## src/rtl/digital_tube.sv

```systemverilog
// digital_tube
//   Bus-writable driver for an 8-digit multiplexed common-anode seven-segment
//   display. DATA holds eight hex nibbles (digit k = DATA[4k+3:4k]); CTRL holds
//   the enable, decimal-point mask and blank mask. A prescaler sets how long
//   each digit stays lit; digit_sel/seg are registered and active-low.
//
//   Optional feature macro: TUBE_BLINK_EN adds CTRL bit1 BLINK and a slow
//   blink phase that toggles every 256 full frames.
//
// Ports
//   CLK        system clock
//   RST        synchronous, active-high reset
//   WE         bus write strobe
//   BE[3:0]    byte enables, BE[i] covers WD[8i+7:8i]
//   innerADDR  word offset: 0 = DATA, 1 = CTRL, 2..7 reserved (read 0)
//   WD[31:0]   write data
//   RD[31:0]   combinational readback of the addressed register
//   digit_sel  active-low digit enables, bit k lights digit k
//   seg        active-low segments {dp,g,f,e,d,c,b,a}
module digital_tube #(
  parameter int SCAN_DIV = 50000
) (
  input  logic        CLK,
  input  logic        RST,
  input  logic        WE,
  input  logic [3:0]  BE,
  input  logic [2:0]  innerADDR,
  input  logic [31:0] WD,
  output logic [31:0] RD,
  output logic [7:0]  digit_sel,
  output logic [7:0]  seg
);

  localparam int PW = $clog2(SCAN_DIV);
  localparam logic [PW-1:0] PRE_TC = PW'(SCAN_DIV - 1);

  // Writable CTRL bits; everything else stays 0 so it reads back as 0.
`ifdef TUBE_BLINK_EN
  localparam logic [31:0] CTRL_MASK = 32'h00FF_FF03;
`else
  localparam logic [31:0] CTRL_MASK = 32'h00FF_FF01;
`endif

  localparam logic [2:0] ADDR_DATA = 3'd0;
  localparam logic [2:0] ADDR_CTRL = 3'd1;

  logic [31:0]   data_q;
  logic [31:0]   ctrl_q;
  logic [PW-1:0] pre_q;
  logic [2:0]    idx_q;

  logic       ctrl_en;
  logic [7:0] dp_mask;
  logic [7:0] blank_mask;
  logic [3:0] nibble;
  logic       blink_off;

  assign ctrl_en    = ctrl_q[0];
  assign dp_mask    = ctrl_q[15:8];
  assign blank_mask = ctrl_q[23:16];
  assign nibble     = data_q[{idx_q, 2'b00} +: 4];

  // Active-low {g,f,e,d,c,b,a} pattern for one hex digit.
  function automatic logic [6:0] hex7(input logic [3:0] n);
    logic [6:0] p;
    case (n)
      4'h0: p = 7'h40;
      4'h1: p = 7'h79;
      4'h2: p = 7'h24;
      4'h3: p = 7'h30;
      4'h4: p = 7'h19;
      4'h5: p = 7'h12;
      4'h6: p = 7'h02;
      4'h7: p = 7'h78;
      4'h8: p = 7'h00;
      4'h9: p = 7'h10;
      4'hA: p = 7'h08;
      4'hB: p = 7'h03;
      4'hC: p = 7'h46;
      4'hD: p = 7'h21;
      4'hE: p = 7'h06;
      default: p = 7'h0E;
    endcase
    return p;
  endfunction

  // Register file
  always_ff @(posedge CLK) begin
    if (RST) begin
      data_q <= '0;
      ctrl_q <= '0;
    end else if (WE) begin
      for (int i = 0; i < 4; i++) begin
        if (BE[i]) begin
          if (innerADDR == ADDR_DATA)
            data_q[8*i +: 8] <= WD[8*i +: 8];
          else if (innerADDR == ADDR_CTRL)
            ctrl_q[8*i +: 8] <= WD[8*i +: 8] & CTRL_MASK[8*i +: 8];
        end
      end
    end
  end

  always_comb begin
    RD = '0;
    case (innerADDR)
      ADDR_DATA: RD = data_q;
      ADDR_CTRL: RD = ctrl_q;
      default:   RD = '0;
    endcase
  end

  // Scan prescaler and digit index. Both sit at 0 while disabled so that
  // enabling always starts a fresh full dwell on digit 0.
  always_ff @(posedge CLK) begin
    if (RST || !ctrl_en) begin
      pre_q <= '0;
      idx_q <= '0;
    end else if (pre_q == PRE_TC) begin
      pre_q <= '0;
      idx_q <= idx_q + 3'd1;
    end else begin
      pre_q <= pre_q + 1'b1;
    end
  end

`ifdef TUBE_BLINK_EN
  // Counts 7->0 index wraps (full frames); the phase flips on every 256th.
  logic [7:0] frame_q;
  logic       phase_q;

  always_ff @(posedge CLK) begin
    if (RST || !ctrl_en) begin
      frame_q <= '0;
      phase_q <= 1'b0;
    end else if (pre_q == PRE_TC && idx_q == 3'd7) begin
      frame_q <= frame_q + 8'd1;
      if (frame_q == 8'hFF)
        phase_q <= ~phase_q;
    end
  end

  assign blink_off = ctrl_q[1] & phase_q;
`else
  assign blink_off = 1'b0;
`endif

  // Output register, built from the state as it stands before the edge.
  always_ff @(posedge CLK) begin
    if (RST || !ctrl_en) begin
      digit_sel <= 8'hFF;
      seg       <= 8'hFF;
    end else begin
      digit_sel <= ~(8'd1 << idx_q);
      if (blank_mask[idx_q] || blink_off)
        seg <= 8'hFF;
      else
        seg <= {~dp_mask[idx_q], hex7(nibble)};
    end
  end

endmodule

```

## config.mk

```make
export PLATFORM = ihp-sg13g2
export DESIGN_NAME = digital_tube
export DESIGN_NICKNAME = d
export VERILOG_FILES = /design/src/rtl/digital_tube.sv
export SDC_FILE = /design/constraint.sdc
export NUM_CORES = 1
export LEC_CHECK = 0
export ABC_AREA = 0
export ABC_CLOCK_PERIOD_IN_PS = 2900
export BUFFER_PORTS_ARGS = -buffer_cell sg13g2_buf_4
export CORE_MARGIN = 22
export CORE_UTILIZATION = 32
export DETAILED_ROUTE_END_ITERATION = 12
export PLACE_DENSITY = 0.49
export SYNTH_ARGS = -nofsm -noshare
export SYNTH_HDL_FRONTEND = slang
export SYNTH_SLANG_ARGS = --single-unit
```

## constraint.sdc

```tcl
create_clock -name CLK -period 2.9 [get_ports CLK]
set_input_delay 0.87 -clock CLK [delete_from_list [all_inputs] [get_ports CLK]]
set_output_delay 0.87 -clock CLK [all_outputs]
set_load 0.02 [all_outputs]
```

# Word-level counts from Yosys, hierarchy flattened

Memory sizes are Yosys's and may differ from the RTL's. A register that Yosys moved wholly into a read port is not among the register bits.
Cells that the tools add are included.

Register bits after elaboration: 84
Memory bits (read-only): 112
Bits of input ports: 42
Output and inout bits: 48
Word-level logic and storage cells: 39
Memories kept: 1

Memories:

| name             | depth | width | rd ports | clocked after memory_dff | write ports | RTL line | source |
|---|---|---|---|---|---|---|---|
| (name not given) | 16    | 7     | 1        | 1                        | 0           | 66       | `case (n)` |

Add/subtract/negate cells: 2
$lt $le $gt $ge: 1
Equal/unequal tests: 2
Shifts and indexed selects: 2
Mux-type cells: 5
Bitwise operators: 3
Reductions and logical operators: 12

Operators by type and width:

| cell                                                       | count |
|---|---|
| one-hot mux 32 bit (2 select lines)                        | 1 |
| variable part select 32 x 6 -> 4 bit                       | 1 |
| adder 16 x 1 -> 16 bit, second input constant              | 1 |
| equality test 16 bit, second input constant                | 1 |
| AND reduction 3 bit                                        | 4 |
| AND reduction 4 bit                                        | 3 |
| inverter 8 bit                                             | 1 |
| left shift 1 x 3 -> 8 bit, first input constant            | 1 |
| binary-select mux 1 bit (select 3 bit)                     | 2 |
| less-than comparator 3 x 4 -> 1 bit, second input constant | 1 |
| OR reduction 2 bit                                         | 2 |
| adder 3 x 1 -> 3 bit, second input constant                | 1 |
| equality test 3 x 1 -> 1 bit, second input constant        | 1 |
| logical NOT 3 bit                                          | 1 |
| two-way mux 1 bit                                          | 2 |
| inverter 1 bit                                             | 2 |
| logical NOT 1 bit                                          | 1 |
| logical OR 1 bit                                           | 1 |

# Logic depth before layout (Yosys ltp)

Gate-level depths: netlist of the first run.

Word-level depth: 3
Gate-level depth with buffers: 9
Gate-level depth less buffers: 6

# Least setup slack after synthesis of the first run

No wires, ideal clock.

Path kind: input -> output
Start: input innerADDR[0]
End: output RD[14]
Data arrival time: 1,577 ps
Required time: 2,030 ps
Path slack: 453 ps
Stages: 6
Buffers on the path: 2
Path through: inv_1 -> nor3_1 -> buf_1 -> buf_1 -> a22oi_1 -> inv_1

Word-level cells in the longest chain between the ends: 2
Elaborated cells between the ends (all ways): 3
Those cells by class: eq/ne (1); mux (1); reduce/logical (1)

RTL lines:

| element                                                           | RTL line | source |
|---|---|---|
| start: declaration                                                | 27       | `input logic [2:0] innerADDR,` |
| equality test 3 x 1 -> 1 bit or logical NOT 3 bit (tied branches) | 106      | `case (innerADDR)` |
| one-hot mux 32 bit (2 select lines) *                             | 106      |  |
| end: declaration                                                  | 29       | `output logic [31:0] RD,` |

Every way passes the cells marked *; elsewhere a longest branch is shown, timed or not.

# Worst setup path after layout of the first run

Start: input innerADDR[2]
End: output RD[2]

The elaborated chain is that of the path after synthesis.

==> flow_metrics.py, run 1 <==
metrics = {
    "outcome": {
        "status": "finished, violations left",
        "failed_checks": "fanout limit",
    },
    "floorplan": {
        "die-area_um2": 40900,
        "tap_cells": 0,
        "start_util": 0.328,
        "ios": 90,
        "core_um2": 24500,
        "chipWidth_um": 202,
        "die_y_um": 202,
        "rows": 41,
    },
    "sta": {
        "max_freq_mhz": 376,
        "setup_viol": 0,
        "clock_skew_ns": 0.00307,
        "fin_crit_sh": 0.917,
        "rsz0062_at_grt": "false",
        "final_max_slew_viol_count": 0,
        "fin_tns_setup_ns": 0,
        "worst_pin_slew_ns": 0.428,
        "finalCriticalPeriod_ns": 2.66,
        "drv_fanout": 1,
        "hold_viol_final": 0,
        "max-slew-margin-rel": 0.829,
        "whs_ns": 0.311,
    },
    "drt": {
        "viasPerCell": 5.38,
        "vias": 3650,
        "drt_iter0_drc": 146,
        "postRouteAntennaNets": 0,
        "firstDrtPassIters": 4,
        "routedWlPerCell_um": 25.7,
        "wl_um": 17400,
        "drc": 0,
    },
    "global_route": {
        "overflow": 0,
        "grt_start_max_net_pins": 17,
        "track_usage": 0.0584,
        "grt_pass1_wl_um": 26800,
        "antenna_found_initial": 0,
        "grt_pass1_vias": 3892,
    },
    "synthesis": {
        "yosysWarnings": 1,
        "syn_inst": 489,
        "ys_ff_latch": 84,
        "syn_area_um2": 8020,
        "ys_seq_area_frac": 0.513,
        "synth_cell_types": 33,
        "ys.flop_type": "dfrbpq_1",
        "syn_avg_cell_area_um2": 16.4,
    },
    "final_layout": {
        "area_growth_pct": 32.7,
        "antenna_cells": 0,
        "layout-drive-gt1-share": 0.171,
        "layout_common_cells": "nand2_1 (111), buf_4 (89), dfrbpq_1 (84), tiehi (84), a21oi_1 (53)",
        "final_cells": 678,
        "final_common_cell": "nand2_1",
        "finalNetCount": 710,
        "final_cell_area_um2": 10600,
    },
    "clock_network": {
        "postCtsHoldBufs": 0,
        "cts_root_buf": "buf_8",
        "clkTransAtPathRegs_ns": 0.03,
        "clock_latency_ns": 0.30,
        "h-tree-depth": 4,
        "ctsResizeCount": 0,
        "cts_buffer_depth": 2,
        "cts_setup_buffers": 0,
        "clock-sinks": 84,
        "cts_tree": "built",
        "cts_buffers": 17,
    },
    "power_and_ir_drop": {
        "ir_drop_mv": 3.74,
        "power_density_nw_per_um2": 269,
        "p_leak_uw": 0.919,
        "total_power_uw": 2860,
    },
    "placed_design": {
        "port_buffers": 89,
        "dpl_cell_area_um2": 9830,
        "dp.cells": 649,
        "dp_hpwl_um": 14100,
        "place.gp.congestion": 0.546,
    },
    "flow_run": {
        "cap_viol_max_count": 0,
    },
    "worst_setup_path": {
        "crit_fanout": 8,
        "critPathKind": "in -> out",
        "cp-end-kind": "primary output",
        "worstPathRequired_ns": 2.03,
        "arrival_ns": 1.79,
        "regToRegSetupSlack_ns": 1.01,
        "startpoint_type": "input port",
    },
    "min_path": {
        "hp-class": "reg -> reg",
    },
}
per-layer routing:
metal   GRT usage  vias up  wire length [µm]
Metal5          0        -                32
Metal4          0        3               341
Metal3     0.0997       49              8300
Metal2      0.138     1609              8720
Metal1          -     1989                 -
flip-flops by register name (all words and copies together) (netlist names):
signal and cells:
ctrl_q 17, data_q 32, seg 8, digit_sel 8
idx_q 3, pre_q 16
logic make-up after synthesis:
logic type / synth area share
flip-flops: 0.513
buffers and inverters: 0.0640
multiplexers: 0.0676
AND/OR/NAND/NOR: 0.221
XOR/XNOR: 0.0362
other: 0.000905
AO/OA/AOI/OAI: 0.0969
cell type report:
class,instances,area [µm²]
sequential,84,4120
inverter,27,151
clock inverter,12,65.3
fill,1513,13800
timing repair buffer,118,1570
multi-input combinational,336,3390
tie,84,610
clock buffer,17,749
synthesized netlist by cell type, types with 2 or more instances:
| cell type | instances | area share |
|---|---|---|
| a22oi_1 | 18 | 0.024 |
| nand2_1 | 111 | 0.10 |
| inv_1 | 25 | 0.017 |
| nor3_1 | 7 | 0.0079 |
| xor2_1 | 9 | 0.016 |
| dfrbpq_1 | 84 | 0.51 |
| nand4_1 | 5 | 0.0068 |
| a21oi_1 | 53 | 0.060 |
| inv_2 | 2 | 0.0018 |
| buf_8 | 2 | 0.0059 |
| nor2b_1 | 6 | 0.0068 |
| o21ai_1 | 8 | 0.0090 |
| buf_4 | 3 | 0.0054 |
| xnor2_1 | 11 | 0.020 |
| buf_2 | 6 | 0.0068 |
| and4_1 | 3 | 0.0054 |
| nand2b_1 | 4 | 0.0045 |
| or2_1 | 3 | 0.0034 |
| mux4_1 | 9 | 0.043 |
| nor2_2 | 2 | 0.0027 |
| and3_1 | 8 | 0.013 |
| and2_1 | 17 | 0.019 |
| nor2_1 | 23 | 0.021 |
| nand3_1 | 22 | 0.025 |
| buf_1 | 30 | 0.027 |
| mux2_1 | 11 | 0.025 |
power breakdown:
group,total [µW],internal [µW],switching (µW)
Sequential,1550,1550,4.93
Combinational,92.9,43.0,49.8
Clock,1220,837,381
metrics by stage:
stage | setup slack, ns | utilization
final | 0.239 | 0.435
after global routing | 0.182 | 0.435
after CTS | 0.254 | 0.435
after detailed placement | 0.255 | 0.402
after global placement | 0.261 | 0.402
after floorplan | 0.453 | -
worst paths after layout:
| check | from | to | cells after the start |
|---|---|---|---|
| setup reg to reg | idx_q[0] | seg[4] | 8 |
| hold / removal | data_q[0] | data_q[0] | 2 |
| setup / recovery | innerADDR[2] | RD[2] | 6 |
| hold reg to reg | data_q[0] | data_q[0] | 2 |
critical path, cell delays in order:
cell	delay [ns]
buf_4	0.06
nor3_1	0.36
buf_8	0.19
buf_1	0.11
and2_1	0.11
buf_4	0.10
(Power assumes the default switching activity.)
==> run 2, diff against run 1 <==
==> constraint.sdc (replaced) <==
create_clock -name CLK -period 2.9 [get_ports CLK]
set_input_delay 0.435 -clock CLK [delete_from_list [all_inputs] [get_ports CLK]]
set_output_delay 0.435 -clock CLK [all_outputs]
set_load 0.02 [all_outputs]
==> flow_metrics.py, run 2 (synthesized netlist as in run 1, its figures left out) <==
metrics = {
    "floorplan": {
        "core_um2": 24500,
        "die-area_um2": 40900,
        "rows": 41,
        "start_util": 0.328,
        "ios": 90,
        "chipWidth_um": 202,
        "tap_cells": 0,
        "die_y_um": 202,
    },
    "power_and_ir_drop": {
        "total_power_uw": 2860,
        "p_leak_uw": 0.919,
        "ir_drop_mv": 4.69,
        "power_density_nw_per_um2": 271,
    },
    "worst_setup_path": {
        "crit_start": "innerADDR[2]",
        "startpoint_type": "input port",
        "r2r-start": "idx_q[1]",
        "critPathKind": "in -> out",
        "worstPathRequired_ns": 2.47,
        "arrival_ns": 1.56,
        "crit_fanout": 8,
        "cp-end-kind": "primary output",
    },
    "sta": {
        "final_max_slew_viol_count": 0,
        "drv_fanout": 1,
        "finalCriticalPeriod_ns": 2.00,
        "clock_skew_ns": 0.00343,
        "max_freq_mhz": 501,
        "fin_crit_sh": 0.688,
        "rsz0062_at_grt": "false",
        "max-slew-margin-rel": 0.806,
        "worst_pin_slew_ns": 0.487,
        "setup_viol": 0,
        "hold_viol_final": 0,
        "fin_tns_setup_ns": 0,
    },
    "drt": {
        "drt_iter0_drc": 166,
        "dr_wl_metal4_um": 204,
        "wl_um": 17300,
        "viasPerCell": 5.34,
        "routedWlPerCell_um": 25.6,
        "vias": 3609,
        "postRouteAntennaNets": 0,
        "drc": 0,
        "top_layer_used": "Metal4",
        "firstDrtPassIters": 4,
        "wl_metal3_um": 8270,
        "drt-metal2-wl_um": 8810,
    },
    "final_layout": {
        "layout-drive-gt1-share": 0.167,
        "reg_top3": "data_q x32, ctrl_q x17, pre_q x16",
        "regMostFlops": "data_q",
        "area_growth_pct": 31.7,
        "layout_common_cells": "nand2_1 (111), buf_4 (89), dfrbpq_1 (84), tiehi (84), a21oi_1 (53)",
        "largest_reg_flops": 32,
        "regArea_um2": 4120,
        "final_common_cell": "nand2_1",
        "multi_input_area_um2": 3390,
        "antenna_cells": 0,
        "finalNetCount": 708,
        "nFillCells": 1543,
    },
    "min_path": {
        "hp-start": "WD[24]",
        "hp-class": "in -> reg",
    },
    "clock_network": {
        "clock-sinks": 84,
        "postCtsHoldBufs": 0,
        "cts_setup_buffers": 0,
        "cts_tree": "built",
        "ctsResizeCount": 0,
        "h-tree-depth": 4,
        "clock_latency_ns": 0.30,
        "clkTransAtPathRegs_ns": 0.03,
        "cts_root_buf": "buf_8",
        "cts_buffers": 17,
        "cts_buffer_depth": 2,
    },
    "flow_run": {
        "cap_viol_max_count": 0,
    },
    "placed_design": {
        "place.gp.congestion": 0.551,
        "dp_hpwl_um": 13900,
        "port_buffers": 89,
    },
    "global_route": {
        "track_usage": 0.0593,
        "grt_pass1_wl_um": 27400,
        "antenna_found_initial": 0,
        "grt_pass1_vias": 3957,
        "grt_start_max_net_pins": 17,
        "overflow": 0,
    },
    "outcome": {
        "failed_checks": "fanout limit",
        "status": "finished, violations left",
    },
}
## run 2: changes by cell type in the layout (fill, tap and decap cells not counted)
cell,previous run,this run
buf_8,5,1
buf_1,25,26
buf_2,0,1
## run 2: path summary, 6_finish.rpt
kind	to	slack [ns]	cells after the start
max	RD[17]	0.90	7
max reg2reg	seg[6]	1.03	9
min	data_q[24]	0.31	3
min reg2reg	pre_q[0]	0.31	1
## run 2: metrics by stage
stage                     setup WS (ns)  utilization  hold slack [ns]  area [µm²]  std cells
after floorplan                    1.32            -            0.280        8630        572
after global placement            0.961        0.398            0.299        9750        647
after detailed placement          0.893        0.398            0.307        9750        647
after CTS                         0.896        0.432            0.289       10600        676
after global routing              0.783        0.432            0.287       10600        676
final                             0.905        0.432            0.308       10600        676
## run 2: critical path, stage by stage
cell and delay, ns:
buf_4 0.06, nor3_1 0.37, buf_1 0.27, buf_1 0.19
a22oi_1 0.10, inv_1 0.04, buf_4 0.10
## run 2: layout make-up
cell class | instances | area share
inverter | 27 | 0.0143
multi-input combinational | 336 | 0.321
tie | 84 | 0.0577
timing repair buffer | 116 | 0.141
clock buffer | 17 | 0.0709
sequential | 84 | 0.389
clock inverter | 12 | 0.00618
## run 2: per-layer routing
layer | track usage | up-vias
Metal1 | - | 1979
Metal2 | 0.140 | 1603
Metal3 | 0.101 | 27
Metal4 | 0 | 0
Metal5 | 0 | -
## run 2: power breakdown
group          switching (µW)  internal, µW  total (µW)
Combinational            49.6          39.6        89.3
Sequential               4.87          1550        1550
Clock                     381           837        1220
Total                     435          2430        2860
==> run 3, diff against run 2 <==
Settings changed: ABC_AREA 0 to 1, ABC_CLOCK_PERIOD_IN_PS 2900 to 2100.
Clock period 2.9 ns to 2.1 ns, I/O delays scaled along.
==> flow_metrics.py, run 3 <==
metrics = {
    "min_path": {
        "whs_path_depth": 3,
        "hp-class": "in -> reg",
    },
    "final_layout": {
        "layout-drive-gt1-share": 0.173,
        "nFillCells": 1474,
        "reg_top3": "data_q x32, ctrl_q x17, pre_q x16",
        "final_common_cell": "inv_1",
        "multi_input_area_um2": 2870,
        "regArea_um2": 4120,
        "antenna_cells": 0,
        "finalNetCount": 762,
        "final_util": 0.448,
        "area_growth_pct": 36.5,
        "regMostFlops": "data_q",
        "layout_common_cells": "inv_1 (102), buf_4 (89), dfrbpq_1 (84), tiehi (84), o21ai_1 (78)",
        "largest_reg_flops": 32,
    },
    "global_route": {
        "overflow": 0,
        "antenna_found_initial": 0,
        "grt_start_max_net_pins": 17,
        "track_usage": 0.0630,
        "grt_pass1_wl_um": 27400,
        "grt_pass1_vias": 4092,
    },
    "drt": {
        "firstDrtPassIters": 4,
        "postRouteAntennaNets": 0,
        "wl_um": 17700,
        "routedWlPerCell_um": 24.2,
        "drt_iter0_drc": 148,
        "drc": 0,
        "viasPerCell": 5.26,
        "vias": 3837,
    },
    "clock_network": {
        "cts_root_buf": "buf_8",
        "cts_tree": "built",
        "postCtsHoldBufs": 0,
        "cts_setup_buffers": 0,
        "h-tree-depth": 4,
        "clock-sinks": 84,
        "clkTransAtPathRegs_ns": 0.03,
        "cts_buffer_depth": 2,
        "clock_latency_ns": 0.30,
        "cts_buffers": 17,
        "ctsResizeCount": 0,
    },
    "worst_setup_path": {
        "r2r-start": "idx_q[0]",
        "worstReg2RegEnd": "seg[5]",
        "cp-end-kind": "primary output",
        "critPathKind": "in -> out",
        "crit_start": "innerADDR[2]",
        "endpoint": "RD[20]",
        "regToRegSetupSlack_ns": 0.46,
        "crit_fanout": 8,
        "startpoint_type": "input port",
        "worstPathRequired_ns": 1.78,
        "r2r_cells": 12,
        "arrival_ns": 1.37,
    },
    "floorplan": {
        "chipWidth_um": 199,
        "core_um2": 23400,
        "ios": 90,
        "start_util": 0.328,
        "die-area_um2": 39500,
        "rows": 40,
        "tap_cells": 0,
        "die_y_um": 199,
    },
    "sta": {
        "clock_skew_ns": 0.00440,
        "fin_crit_sh": 0.800,
        "finalCriticalPeriod_ns": 1.68,
        "setup_viol": 0,
        "worst_pin_slew_ns": 0.361,
        "rsz0062_at_grt": "false",
        "fin_tns_setup_ns": 0,
        "max-slew-margin-rel": 0.856,
        "max_freq_mhz": 595,
        "hold_viol_final": 0,
        "drv_fanout": 1,
        "final_max_slew_viol_count": 0,
    },
    "synthesis": {
        "synth_cell_types": 24,
        "synth_mux_area_frac": 0,
        "yosys.area.top_type": "dfrbpq_1",
        "synth_area_leaders": "dfrbpq_1 (54%), o21ai_1 (9.2%), a21oi_1 (7.0%), inv_1 (6.4%), nand2_1 (5.2%)",
        "syn_inst": 517,
        "synthTopCellsByCount": "inv_1 (90), dfrbpq_1 (84), o21ai_1 (78), a21oi_1 (59), nand2_1 (55)",
        "synth_xor_area_frac": 0,
        "synth.top_cell.area_share": 0.537,
        "yosysWarnings": 1,
        "ys.flop_type": "dfrbpq_1",
        "ys_seq_area_frac": 0.537,
        "synth_comb_area_leader": "simple AND/OR/NAND/NOR gates",
        "synth_compound_area_frac": 0.187,
        "syn_avg_cell_area_um2": 14.8,
        "syn_area_um2": 7670,
        "synthMostInstantiatedCell": "inv_1",
        "ys_ff_latch": 84,
        "synth_simple_gate_area_frac": 0.187,
    },
    "outcome": {
        "failed_checks": "fanout limit",
        "status": "finished, violations left",
    },
    "placed_design": {
        "dp_hpwl_um": 14500,
        "place.gp.congestion": 0.550,
        "port_buffers": 89,
    },
    "flow_run": {
        "cap_viol_max_count": 0,
    },
    "power_and_ir_drop": {
        "ir_drop_mv": 9.60,
        "power_density_nw_per_um2": 381,
        "p_leak_uw": 0.857,
    },
}
## run 3: cell types whose count changed in the layout (fill, tap and decap cells not counted), sizes merged, moves of 12 or more
cell   change
nor3      +17
and2      -17
nand2     -53
nor2      +12
inv       +64
o21ai     +70
## run 3: layout make-up
| class | count | share of cell area |
|---|---|---|
| clock buffer | 17 | 0.0716 |
| clock inverter | 12 | 0.00624 |
| inverter | 91 | 0.0486 |
| multi-input combinational | 319 | 0.274 |
| sequential | 84 | 0.393 |
| tie | 84 | 0.0583 |
| timing repair buffer | 123 | 0.148 |
## run 3: worst min-delay path by stage
stage,startpoint,to
floorplan,pre_q[0],pre_q[0]
global placement,pre_q[0],pre_q[0]
detailed placement,pre_q[0],pre_q[0]
CTS,WD[25],data_q[25]
global route,WD[25],data_q[25]
finish,WD[25],data_q[25]
## run 3: metal layers
| layer | wire length [µm] | up-vias | track usage |
|---|---|---|---|
| Metal5 | 0 | - | 0 |
| Metal4 | 205 | 0 | 0.000454 |
| Metal3 | 8320 | 38 | 0.107 |
| Metal2 | 9140 | 1690 | 0.149 |
| Metal1 | - | 2109 | - |
## run 3: worst max-delay path, cell delays in order
cell and delay (ns):
buf_4 0.06, nor2_2 0.12, nand2_1 0.18, buf_2 0.18
buf_1 0.19, o21ai_1 0.17, buf_4 0.15
## run 3: report_power, final
part | internal (µW) | switching, µW | total, µW
sequential | 2150 | 11.7 | 2160
combinational | 61.3 | 80.6 | 142
clock | 1160 | 529 | 1690
## run 3: kinds of logic (layout without fill, tap and decap cells)
family	count (synthesis)	after routing
AOI/OAI and AO/OA	154	154
buffers and inverters	113	243
DFF	84	84
other	1	84
and+or+nand+nor	165	165
## run 3: through the flow
step / worst slack [ns] / area [µm²] / std cells / hold WS, ns / power [µW]
floorplan: 0.669 / 8270 / 600 / 0.258 / 2250
global placement: 0.402 / 9650 / 701 / 0.271 / 2320
detailed placement: 0.408 / 9650 / 701 / 0.284 / 2320
CTS: 0.410 / 10500 / 730 / 0.163 / 4020
global route: 0.236 / 10500 / 730 / 0.156 / 4110
finish: 0.419 / 10500 / 730 / 0.177 / 3990
